===== src/rtl/pill_line_pkg.sv =====
// pill_line_pkg: definitions shared by the pill feeder and the bottling controller.
//   - feeder state encoding (localparams plus a typed enum built from them)
//   - hopper_level width, which the controller also uses
//   - default values for the feeder parameters
package pill_line_pkg;

    localparam int unsigned HOPPER_W = 10;

    localparam logic [2:0] FS_IDLE  = 3'd0;
    localparam logic [2:0] FS_FEED  = 3'd1;
    localparam logic [2:0] FS_INDEX = 3'd2;
    localparam logic [2:0] FS_HOLD  = 3'd3;
    localparam logic [2:0] FS_ESTOP = 3'd4;

    typedef enum logic [2:0] {
        StIdle  = FS_IDLE,
        StFeed  = FS_FEED,
        StIndex = FS_INDEX,
        StHold  = FS_HOLD,
        StEstop = FS_ESTOP
    } feeder_state_e;

    localparam int unsigned PILL_PERIOD_DEF   = 250;
    localparam int unsigned INDEX_CYCLES_DEF  = 1000;
    localparam int unsigned HOPPER_MAX_DEF    = 999;
    localparam int unsigned HOPPER_INIT_DEF   = 200;
    localparam int unsigned REFILL_AMOUNT_DEF = 100;
    localparam int unsigned LOW_THRESH_DEF    = 20;

endpackage


===== src/rtl/rise_pulse.sv =====
// rise_pulse: one-flop rising-edge detector.
//   clk_1khz   in  system clock
//   switch_clr in  asynchronous active-low reset (clears the history flop)
//   sig_i      in  level input
//   rise_o     out high for the cycle in which sig_i is high and was low last cycle
module rise_pulse (
    input  logic clk_1khz,
    input  logic switch_clr,
    input  logic sig_i,
    output logic rise_o
);

    logic prev_q;
    logic prev_d;

    always_comb begin
        prev_d = sig_i;
    end

    always_ff @(posedge clk_1khz or negedge switch_clr) begin
        if (!switch_clr) begin
            prev_q <= 1'b0;
        end else begin
            prev_q <= prev_d;
        end
    end

    assign rise_o = sig_i & ~prev_q;

endmodule


===== src/rtl/pill_feeder.sv =====
// pill_feeder: pill-source model driving the bottling counter's pill-pulse input.
// Emits one-cycle pills every PILL_PERIOD cycles while feeding, pauses INDEX_CYCLES
// after each bottle, holds on hopper/conveyor stop or empty hopper, latches e-stop.
//   clk_1khz           in   1 kHz system clock
//   switch_clr         in   asynchronous active-low reset
//   run_en             in   controller is RUNNING
//   bottle_done        in   one-cycle bottle-complete pulse
//   emergncy_stop      in   emergency stop (latched into ESTOP)
//   simu_hopper_stop   in   hopper gate closed
//   simu_hopper_add    in   raw manual-add button (edge adds REFILL_AMOUNT)
//   simu_conveyor_stop in   conveyor halted
//   pill_pulse         out  one-cycle pill pulse
//   hopper_level       out  pills in the hopper
//   feeder_state       out  state encoding (IDLE/FEED/INDEX/HOLD/ESTOP = 0..4)
//   hopper_empty       out  hopper_level == 0 (combinational)
//   fault              out  high in ESTOP
//   hopper_low         out  hopper_level < LOW_THRESH, only with HOPPER_LOW_WARN_EN
module pill_feeder
    import pill_line_pkg::*;
#(
    parameter int unsigned PILL_PERIOD   = PILL_PERIOD_DEF,
    parameter int unsigned INDEX_CYCLES  = INDEX_CYCLES_DEF,
    parameter int unsigned HOPPER_MAX    = HOPPER_MAX_DEF,
    parameter int unsigned HOPPER_INIT   = HOPPER_INIT_DEF,
    parameter int unsigned REFILL_AMOUNT = REFILL_AMOUNT_DEF
`ifdef HOPPER_LOW_WARN_EN
    ,
    parameter int unsigned LOW_THRESH    = LOW_THRESH_DEF
`endif
) (
    input  logic                clk_1khz,
    input  logic                switch_clr,
    input  logic                run_en,
    input  logic                bottle_done,
    input  logic                emergncy_stop,
    input  logic                simu_hopper_stop,
    input  logic                simu_hopper_add,
    input  logic                simu_conveyor_stop,
    output logic                pill_pulse,
    output logic [HOPPER_W-1:0] hopper_level,
    output logic [2:0]          feeder_state,
    output logic                hopper_empty,
    output logic                fault
`ifdef HOPPER_LOW_WARN_EN
    ,
    output logic                hopper_low
`endif
);

    localparam int unsigned PCNT_W = (PILL_PERIOD > 1) ? $clog2(PILL_PERIOD) : 1;
    localparam int unsigned ICNT_W = (INDEX_CYCLES > 1) ? $clog2(INDEX_CYCLES) : 1;

    feeder_state_e       state_q, state_d;
    logic [PCNT_W-1:0]   pill_cnt_q, pill_cnt_d;
    logic [ICNT_W-1:0]   idx_cnt_q, idx_cnt_d;
    logic [HOPPER_W-1:0] level_q, level_d;
    logic                pulse_q, pulse_d;
    logic                fault_q, fault_d;

    logic        add_rise;
    logic        hold_cause;
    logic        stay_feed;
    logic        pill_at_end;
    logic        fire;
    logic [31:0] level_sum;

    rise_pulse u_add_rise (
        .clk_1khz   (clk_1khz),
        .switch_clr (switch_clr),
        .sig_i      (simu_hopper_add),
        .rise_o     (add_rise)
    );

    assign hopper_empty = (level_q == '0);
    assign hold_cause   = simu_hopper_stop | simu_conveyor_stop | hopper_empty;

    // State register
    always_ff @(posedge clk_1khz or negedge switch_clr) begin
        if (!switch_clr) begin
            state_q    <= StIdle;
            pill_cnt_q <= '0;
            idx_cnt_q  <= '0;
            level_q    <= HOPPER_W'(HOPPER_INIT);
            pulse_q    <= 1'b0;
            fault_q    <= 1'b0;
        end else begin
            state_q    <= state_d;
            pill_cnt_q <= pill_cnt_d;
            idx_cnt_q  <= idx_cnt_d;
            level_q    <= level_d;
            pulse_q    <= pulse_d;
            fault_q    <= fault_d;
        end
    end

    // Next-state logic; e-stop and run_en override every per-state rule
    always_comb begin
        state_d = state_q;
        if (emergncy_stop || state_q == StEstop) begin
            state_d = StEstop;
        end else if (!run_en) begin
            state_d = StIdle;
        end else begin
            case (state_q)
                StIdle:  state_d = StFeed;
                StFeed: begin
                    if (hold_cause) begin
                        state_d = StHold;
                    end else if (bottle_done) begin
                        state_d = StIndex;
                    end
                end
                StHold: begin
                    if (!hold_cause) begin
                        state_d = StFeed;
                    end
                end
                StIndex: begin
                    // Hopper stop is deliberately not a cause here; conveyor stop only freezes
                    if (!simu_conveyor_stop && idx_cnt_q == ICNT_W'(INDEX_CYCLES - 1)) begin
                        state_d = StFeed;
                    end
                end
                default: state_d = StEstop;
            endcase
        end
    end

    // Counters, hopper arithmetic and registered outputs
    always_comb begin
        // A pill is only issued when FEED continues; leaving FEED drops the pending pill
        stay_feed   = (state_q == StFeed) && (state_d == StFeed);
        pill_at_end = (pill_cnt_q == PCNT_W'(PILL_PERIOD - 1));
        fire        = stay_feed && pill_at_end && !hopper_empty;

        pill_cnt_d = '0;
        if (stay_feed && !pill_at_end) begin
            pill_cnt_d = pill_cnt_q + 1'b1;
        end

        idx_cnt_d = '0;
        if (state_q == StIndex && state_d == StIndex) begin
            idx_cnt_d = simu_conveyor_stop ? idx_cnt_q : idx_cnt_q + 1'b1;
        end

        level_sum = 32'(level_q) + (add_rise ? 32'(REFILL_AMOUNT) : 32'd0) - 32'(fire);
        if (level_sum > 32'(HOPPER_MAX)) begin
            level_d = HOPPER_W'(HOPPER_MAX);
        end else begin
            level_d = level_sum[HOPPER_W-1:0];
        end

        pulse_d = fire;
        fault_d = (state_d == StEstop);
    end

    assign pill_pulse   = pulse_q;
    assign fault        = fault_q;
    assign feeder_state = state_q;
    assign hopper_level = level_q;

`ifdef HOPPER_LOW_WARN_EN
    assign hopper_low = (level_q < HOPPER_W'(LOW_THRESH));
`endif

endmodule


===== config.mk =====
export PLATFORM = asap7
export DESIGN_NAME = pill_feeder
export DESIGN_NICKNAME = d
export VERILOG_FILES = /design/src/rtl/pill_line_pkg.sv /design/src/rtl/rise_pulse.sv /design/src/rtl/pill_feeder.sv
export SDC_FILE = /design/constraint.sdc
export NUM_CORES = 1
export LEC_CHECK = 0
export ABC_AREA = 1
export BUFFER_PORTS_ARGS = -buffer_cell BUFx2_ASAP7_75t_R
export CAP_MARGIN = 30
export CORE_ASPECT_RATIO = 1.1
export CORE_MARGIN = 1
export CORE_UTILIZATION = 55
export CORNER = TC
export CTS_CLUSTER_SIZE = 20
export DETAILED_ROUTE_END_ITERATION = 16
export PLACE_DENSITY = 0.8
export SETUP_SLACK_MARGIN = 30.0
export SKIP_LAST_GASP = 1
export SYNTH_ARGS = -nofsm -noshare
export SYNTH_HDL_FRONTEND = slang
export SYNTH_HIERARCHICAL = 1
export SYNTH_MINIMUM_KEEP_SIZE = 0
export SYNTH_SLANG_ARGS = --single-unit

===== constraint.sdc =====
# times in ps, capacitances in fF
create_clock -name clk_1khz -period 546 [get_ports clk_1khz]
set_clock_uncertainty 5 [all_clocks]
set_input_delay 109.2 -clock clk_1khz [delete_from_list [all_inputs] [get_ports clk_1khz]]
set_output_delay 109.2 -clock clk_1khz [all_outputs]
set_load 1 [all_outputs]

---- Yosys cells after proc, flatten, opt, wreduce, memory -nomap -nowiden ----
Cells that the tools add are included.
operators by class
  multiplexer cells ....................... 12
  magnitude comparators ................... 1
  reductions and logical operators ........ 12
  eq/ne operators ......................... 10
  bitwise operators ....................... 4
  $add $sub $neg .......................... 4
operator list
  operator                                              number
  > comparator 32 x 10 -> 1 bit, second input constant  1
  two-way mux 10 bit                                    3
  two-way mux 3 bit                                     6
  one-hot mux 3 bit (4 select lines)                    1
  subtractor 11 x 1 -> 12 bit                           1
  adder 10 x 7 -> 11 bit                                1
  adder 10 x 1 -> 10 bit, second input constant         1
  == test 10 bit, second input constant                 1
  logical NOT 10 bit                                    1
  == test 3 x 2 -> 1 bit, second input constant         3
  adder 8 x 1 -> 8 bit, second input constant           1
  == test 8 bit, second input constant                  1
  two-way mux 8 bit                                     1
  two-way mux 7 bit                                     1
  == test 3 x 1 -> 1 bit, second input constant         2
  == test 3 bit, second input constant                  2
  logical AND 1 bit                                     6
  logical NOT 1 bit                                     3
  logical NOT 3 bit                                     1
  inequality test 2 bit, second input constant          1
  bitwise OR 1 bit                                      2
  AND 1 bit                                             1
  logical OR 1 bit                                      1
  inverter 1 bit                                        1
storage, ports and cells
  output and inout port bits .............. 16
  input bits .............................. 8
  register bits after elaboration ......... 34
  word-level logic and storage cells ...... 50

---- Depth between registers and ports, before layout ----
Gate-level depths: netlist (run 1).
  depth in word-level cells ............... 13
  gate-level depth with buffers ........... 18
  mapped depth without buffers ............ 17

---- By module ----
The synthesis (run 1) kept the hierarchy.
modules (own cells, without submodules)
  module       cells each  area an instance (um^2)  sequential area each (um^2)  times used
  pill_feeder  315         39.002                   12.131                       1
  rise_pulse   3           0.569                    0.379                        1

---- Worst setup path after synthesis (run 1) ----
OpenSTA, ideal clock, no wires.
  path type ............................... input-to-reg
  start ................................... input simu_hopper_add
  end ..................................... register level_q[0], in the netlist hopper_level[0]
  data required time ...................... 512.5 ps
  path buffers ............................ 1
  arrival time ............................ 448.0 ps
  path slack .............................. 64.5 ps
  stages on the path ...................... 17
  cell sequence ........................... AND2x4 BUFx3 INVx2 NOR2x1 INVx1 AND2x2 XOR2x2 INVx2 AO21x1 INVx1 OA21x2 OAI21x1 XOR2x2 AOI21x1 NAND3x1 NOR2x2 OAI21x1
on the way
  cells in the longest elaborated chain, start to end .. 6
ends and longest elaborated chain
  item                           line                source
  from (decl)                    pill_feeder.sv:37   input logic simu_hopper_add,
  AND 1 bit                      rise_pulse.sv:28    assign rise_o = sig_i & ~prev_q;
  two-way mux 7 bit              pill_feeder.sv:146  level_sum = 32'(level_q) + (add_rise ? 32'(REFILL_AMOUNT) : 32'd0) - 32'(fire);
  adder 10 x 7 -> 11 bit         pill_feeder.sv:146
  subtractor 11 x 1 -> 12 bit    pill_feeder.sv:146
  > comparator 32 x 10 -> 1 bit  pill_feeder.sv:147  if (level_sum > 32'(HOPPER_MAX)) begin
  two-way mux 10 bit             pill_feeder.sv:147
  via level_d[0]                 pill_feeder.sv:56   logic [HOPPER_W-1:0] level_q, level_d;
  to (signal assigned)           pill_feeder.sv:83   level_q <= HOPPER_W'(HOPPER_INIT);
  to (signal assigned)           pill_feeder.sv:90   level_q <= level_d;
  to (decl)                      pill_feeder.sv:56
The timed path passes the listed nets, and every way through them passes these cells.
A chain may end at the register's enable or synchronous reset.

---- Worst setup path after layout (run 1) ----
  start ................................... register state_q[0], in the netlist feeder_state[0]
  end ..................................... register level_q[1], in the netlist hopper_level[1]
on the way
  cells in the longest elaborated chain, start to end .. 12
  elaborated cells on any way between the ends .. 20
  classes of those cells .................. add/sub: 1; order compare: 1; eq/ne: 5; mux: 8; reduce/logical: 5
ends and longest elaborated chain
  item                                 line                source
  from (decl)                          pill_feeder.sv:53   feeder_state_e state_q, state_d;
  from (signal assigned)               pill_feeder.sv:80   state_q <= StIdle;
  from (signal assigned)               pill_feeder.sv:87   state_q <= state_d;
  two-way mux 3 bit                    pill_feeder.sv:109  end else if (bottle_done) begin
  two-way mux 3 bit                    pill_feeder.sv:107  if (hold_cause) begin
  one-hot mux 3 bit (4 select lines)   pill_feeder.sv:104  case (state_q)
  two-way mux 3 bit                    pill_feeder.sv:101  end else if (!run_en) begin
  two-way mux 3 bit                    pill_feeder.sv:99   if (emergncy_stop || state_q == StEstop) begin
  == test 3 x 1 -> 1 bit               pill_feeder.sv:132  stay_feed = (state_q == StFeed) && (state_d == StFeed);
  logical AND 1 bit (*)                pill_feeder.sv:132
  logical AND 1 bit (*) (2 in series)  pill_feeder.sv:134  fire = stay_feed && pill_at_end && !hopper_empty;
  subtractor 11 x 1 -> 12 bit (*)      pill_feeder.sv:146
  > comparator 32 x 10 -> 1 bit        pill_feeder.sv:147
  two-way mux 10 bit (*)               pill_feeder.sv:147
  via level_d[1]                       pill_feeder.sv:56
The timed path passes the listed nets; every way through them passes the cells marked *.

==> results of run 1 <==
-- layer usage --
metal | global-route usage, % | vias up
M5 | 2.06 | 0
M2 | 16.8 | 1469
M7 | 0 | -
M1 | - | 1064
M4 | 1.92 | 19
M3 | 17.3 | 124
M6 | 0 | 0
-- report_power, final --
| group | internal, W | switching (W) | total [W] | leakage [nW] |
|---|---|---|---|---|
| sequential | 0.0000703 | 0.0000167 | 0.0000870 | 5.20 |
| combinational | 0.000151 | 0.000221 | 0.000372 | 23.7 |
| clock | 0.0000185 | 0.0000262 | 0.0000447 | 0.801 |
| total | 0.000240 | 0.000264 | 0.000503 | 29.7 |
-- cell usage in the layout (no fill, tap or decap) --
cell type / n
TIEHIx1: 33
BUFx2: 28
NOR3x2: 2
AND2x2: 12
AOI21x1: 17
AND5x1: 2
INVx1: 56
AO221x1: 1
INVx3: 3
OAI21x1: 21
OA21x2: 4
OA211x2: 1
OR3x1: 6
AND3x1: 26
INVx4: 3
INVx6: 1
BUFx10: 1
DFFASRHQNx1: 33
AND4x1: 1
NOR2x2: 4
AND2x4: 1
OR4x1: 2
NOR2x1: 33
AO32x1: 1
OR2x2: 1
XNOR2x2: 5
INVx2: 7
XOR2x2: 15
NOR3x1: 5
NAND3x1: 3
NAND3x2: 2
NAND2x2: 3
NAND2x1: 33
AO21x1: 8
-- flip-flops by register name, summed over array words and instances, names as in the netlist --
register           count
fault                  1
feeder_state           2
hopper_level          10
idx_cnt_q             10
pill_cnt_q             8
pill_pulse             1
u_add_rise/prev_q      1
-- stage by stage --
stage	total power [W]	hold slack, ps	cells
finish	0.000503	49.2	438
floorplan	0.000415	62.7	349
global route	0.000522	45.6	438
global placement	0.000455	64.7	430
detailed placement	0.000457	65.9	430
CTS	0.000503	48.6	438
-- cells by family after synthesis --
kind of cell | synth area share [%]
XOR/XNOR | 8.11
flip-flops | 31.6
other | 0.221
AND/OR/NAND/NOR | 35.0
AO/OA/AOI/OAI | 15.0
buffers and inverters | 10.1
-- area by class of cell --
class / instances / share of cell area, %
Sequential cell: 33 / 28.1
Multi-Input combinational cell: 209 / 51.7
Clock buffer: 6 / 1.28
Clock inverter: 2 / 0.328
Tap cell: 64 / 4.19
Tie cell: 33 / 3.24
Inverter: 68 / 7.44
Timing Repair Buffer: 23 / 3.77
-- worst max-delay path by stage --
stage	cells past startpoint	endpoint
6_report	14	hopper_level[1]
2_1_floorplan	17	hopper_level[0]
4_1_cts	14	hopper_level[9]
3_3_place_gp	17	hopper_level[2]
3_5_place_dp	17	hopper_level[1]
5_1_grt	14	hopper_level[8]
-- critical path, cell delays in order (launching register included) --
cell,delay (ps)
DFFASRHQNx1,97
INVx4,18
AND3x1,38
NAND2x1,15
AOI21x1,20
NOR3x1,30
NAND3x2,29
OAI21x1,21
OAI21x1,30
AOI21x1,18
XOR2x2,42
NOR2x2,18
INVx2,16
NOR2x2,21
OAI21x1,17
==> reports/metrics.yaml, run 1 <==
power_and_ir_drop:
  p_leak_nw: 29.7
  vdd_drop_max_mv: 3.10
  p_per_area_nw_per_um2: 11300
critical_path:
  cp-start-kind: "flip-flop"
  r2r-start: "feeder_state[0]"
  worstSetupPathType: "flip-flop to flip-flop"
  startpoint: "feeder_state[0]"
  ff2ff_setup_slack_ps: 86
  r2r_cells: 14
  cp.arrival_ps: 488
  cp_max_fo: 6
  crit_path_end_kind: "flip-flop"
  required_ps: 574
  worstReg2RegEnd: "hopper_level[1]"
layout:
  drive_gt1_share_pct: 24.9
  finalNetCount: 381
  post-route-util_pct: 64.0
  diodes: 0
  register_area_um2: 12.5
  multi_input_area_um2: 23.0
  postLayoutCellArea_um2: 44.5
  syn_to_final_growth_pct: 12.5
  fillers: 394
worst_hold_path:
  holdPathStages: 1
  holdPathEnd: "u_add_rise/prev_q"
  hp-class: "input pin to flip-flop"
  worstHoldStart: "simu_hopper_add"
logic_synthesis:
  yosysWarnings: 33
  synth_cell_type_count: 35
  yosysSeqAreaShare_pct: 31.6
  ys_async_sr_fraction_pct: 100
  synth_largest_area_cell: "DFFASRHQNx1"
  synth_seq_cells: 33
  yosysMostFrequentCell: "INVx1"
  syn-cell-area_um2: 39.6
  synth.top_cell.area_share_pct: 31.6
  ys_top_cells_by_count: "INVx1, DFFASRHQNx1, NAND2x1, NOR2x1, AND3x1"
  ys_top_cells_by_area: "DFFASRHQNx1, NAND2x1, NOR2x1"
  synthFlopType: "DFFASRHQNx1"
  synth_area_per_cell_um2: 0.124
  syn_inst: 318
sta:
  setup_viol: 0
  fin_setup_tns_ps: 0
  min_period_over_period_pct: 84.2
  fmaxAchievable_mhz: 2180
  tightestPinTransition_ps: 152
  hold_viol: 0
  fin_ws_ps: 86.3
  drv_slew: 0
  post-route-min-period_ps: 460
  relSlewSlack_pct: 52.6
  rsz0062_at_grt: "no"
clock_network:
  clk_latency_ps: 54
  post_cts_resized: 0
  cts_tree: "built"
  cts_setup_buffers: 0
  cts_root_buffer: "BUFx2"
  cts_buffers: 5
  hold_buffers: 0
  htreeDepth: 2
  cts.clk_slew.worst_paths_ps: 36
  cts.sinks: 33
  cts_max_path_buffers: 2
route:
  wirelength_um: 676
  routed.top_layer: "M5"
  dr_wl_m3_um: 367
  wl_per_cell_um: 1.54
  first_pass_iters: 3
  vias_per_cell: 6.11
  first_iter_violations: 43
  ant_nets: 0
  via_count: 2676
  drt-m2-wl_um: 239
  drc: 0
  route.m4.wl_um: 53
global_routing:
  grtUsageTotal_pct: 7.88
  grt_pass1_vias: 2556
  overflow: 0
  grt_pass1_wl_um: 1120
  grt_max_degree: 34
placed_design:
  dp_worst_setup_slack_ps: 40.2
  dpl.hpwl_um: 548
  io_buffers: 23
  placed_area_um2: 43.8
  globalplace.congestion: 0.576
floorplan:
  die_h_um: 10.9
  die_area_um2: 110
  rows: 32
  core-area_um2: 69.5
  die_w_um: 10.1
  start_util_pct: 56.9
  io_pins: 24
run_status:
  status: "complete, no violations"
run:
  maxCapViolations: 0
Power figures use the tool's default switching activity.
==> run 2, diff against run 1 <==
--- a/config.mk
+++ b/config.mk
@@ -14,7 +14,7 @@
 export CORNER = TC
 export CTS_CLUSTER_SIZE = 20
 export DETAILED_ROUTE_END_ITERATION = 16
-export PLACE_DENSITY = 0.8
+export PLACE_DENSITY = 0.83
 export SETUP_SLACK_MARGIN = 30.0
 export SKIP_LAST_GASP = 1
 export SYNTH_ARGS = -nofsm -noshare
==> constraint.sdc (replaced) <==
# times in ps, capacitances in fF
create_clock -name clk_1khz -period 394 [get_ports clk_1khz]
set_clock_uncertainty 5 [all_clocks]
set_input_delay 78.8 -clock clk_1khz [delete_from_list [all_inputs] [get_ports clk_1khz]]
set_output_delay 78.8 -clock clk_1khz [all_outputs]
set_load 1 [all_outputs]
==> reports/metrics.yaml, run 2 (synthesis gave the netlist of run 1 again) <==
route:
  drt-m2-wl_um: 248
  vias_per_cell: 5.89
  dr_wl_m3_um: 429
  first_pass_iters: 4
  wl_per_cell_um: 1.46
  drc: 0
  ant_nets: 0
  route.m4.wl_um: 66
  wirelength_um: 769
  first_iter_violations: 61
  via_count: 3098
floorplan:
  die_h_um: 10.9
  die_area_um2: 110
  core-area_um2: 69.5
  rows: 32
  start_util_pct: 56.9
  die_w_um: 10.1
  io_pins: 24
sta:
  post-route-min-period_ps: 416
  fmaxAchievable_mhz: 2400
  min_period_over_period_pct: 106
  relSlewSlack_pct: 51.9
  tightestPinTransition_ps: 154
  fin_setup_tns_ps: -202
  drv_slew: 0
  hold_viol: 0
  fin_ws_ps: -22.4
  holdWs_ps: 19.0
  setup_viol: 10
  rsz0062_at_grt: "yes"
critical_path:
  cpMaxStageDelayCell: "DFFASRHQNx1"
  cp-start-kind: "flip-flop"
  cp.arrival_ps: 445
  cp_max_fo: 5
  required_ps: 423
  ff2ff_setup_slack_ps: -22
  crit_path_cell_trace: "NAND2x1, BUFx3, NOR3x1, AOI21x1, AOI21x1, NOR3x2, NAND3x2, OAI21x1, OAI21x1, AOI21x1, XOR2x2, NOR2x2, INVx2, NOR2x2, OAI21x1"
  r2r-start: "hopper_level[3]"
  worstReg2RegEnd: "hopper_level[6]"
  r2r_cells: 15
  crit_path_end_kind: "flip-flop"
  slowest_delay_ps: 67
  worstSetupPathType: "flip-flop to flip-flop"
placed_design:
  placedCellCount: 512
  globalplace.congestion: 0.571
  io_buffers: 23
  dpl.hpwl_um: 606
  dp_worst_setup_slack_ps: -47.9
layout:
  diodes: 0
  final_cell_mix: "BUFx3, INVx1"
  drive_gt1_share_pct: 39.6
  finalNetCount: 469
  syn_to_final_growth_pct: 33.7
  final_common_cell: "BUFx3"
  fin_cells: 526
worst_hold_path:
  holdPathEnd: "u_add_rise/prev_q"
  hp-class: "input pin to flip-flop"
  holdPathStages: 1
  worstHoldStart: "simu_hopper_add"
clock_network:
  cts_max_path_buffers: 2
  cts.sinks: 33
  cts.clk_slew.worst_paths_ps: 32
  cts_tree: "built"
  htreeDepth: 2
  clk_latency_ps: 52
  cts_buffers: 5
  cts_root_buffer: "BUFx2"
run_status:
  status: "finished with violations"
  violations: "negative setup slack"
global_routing:
  grt_pass1_vias: 3018
  overflow: 0
  grt_pass1_wl_um: 1300
  grt_max_degree: 34
  grtUsageTotal_pct: 9.11
power_and_ir_drop:
  vdd_drop_max_mv: 5.36
  finalPower_w: 0.000900
  p_per_area_nw_per_um2: 17000
  p_leak_nw: 44.2
run:
  maxCapViolations: 0
-- run 2: cell types whose count changed in the layout (fill, tap and decap cells not counted), moves of 2 or more --
cell / before / now
INVx3: 3 / 1
BUFx6f: 0 / 3
BUFx8: 0 / 2
BUFx3: 0 / 84
-- run 2: worst max path at each step --
stage | end | cells after the start | slack (ps) | from
6_report | hopper_level[6] | 15 | -22 | hopper_level[3]
5_1_grt | hopper_level[8] | 15 | -36 | hopper_level[4]
4_1_cts | hopper_level[6] | 15 | -20 | hopper_level[3]
3_5_place_dp | hopper_level[7] | 16 | -48 | simu_conveyor_stop
3_3_place_gp | hopper_level[2] | 16 | -48 | simu_conveyor_stop
2_1_floorplan | hopper_level[0] | 17 | -51 | simu_hopper_add
-- run 2: per-layer routing --
metal	GRT usage (%)	share of wire (%)
M3	20.9	56
M7	0	0
M4	1.96	8.6
M6	0	0
M2	18.4	32
M5	2.52	3.1
-- run 2: power by group --
group	internal, W	leakage (nW)	total (W)	switching, W
clock	0.0000404	1.13	0.0000745	0.0000341
sequential	0.0000974	5.20	0.000109	0.0000118
combinational	0.000361	37.9	0.000716	0.000355
total	0.000498	44.2	0.000900	0.000401
-- run 2: stage by stage --
stage                     instance area (um2)  util [%]
after global placement                   51.2      73.6
final                                    52.9      76.1
after floorplan                          41.0         -
after global routing                     52.9      76.1
after detailed placement                 51.2      73.6
after CTS                                52.6      75.7
-- run 2: layout make-up --
type / instances / area, um2
inverters: 68 / 3.34
repair buffers: 111 / 9.58
multi-input cells: 209 / 23.2
well taps: 64 / 1.87
flip-flops and latches: 33 / 12.5
fillers: 352 / 16.6
tie cells: 33 / 1.44
clock buffers: 8 / 0.919
-- run 2: critical path, delay by kind of cell, from the launching register on --
kind / cells / cell delay (ps)
buffers and inverters: 2 / 38
XOR/XNOR: 1 / 41
AO/OA/AOI/OAI: 6 / 126
flip-flops: 1 / 67
AND/OR/NAND/NOR: 6 / 116
-- run 2: what timing repair did --
| item | 4_1_cts | 5_1_grt |
|---|---|---|
| hold buffers | 0 | 0 |
| gates resized for setup | 3 | 0 |
| endpoints found under the setup margin | 10 | 11 |
| setup buffers | 3 | 3 |
| pin swaps | 6 | 7 |
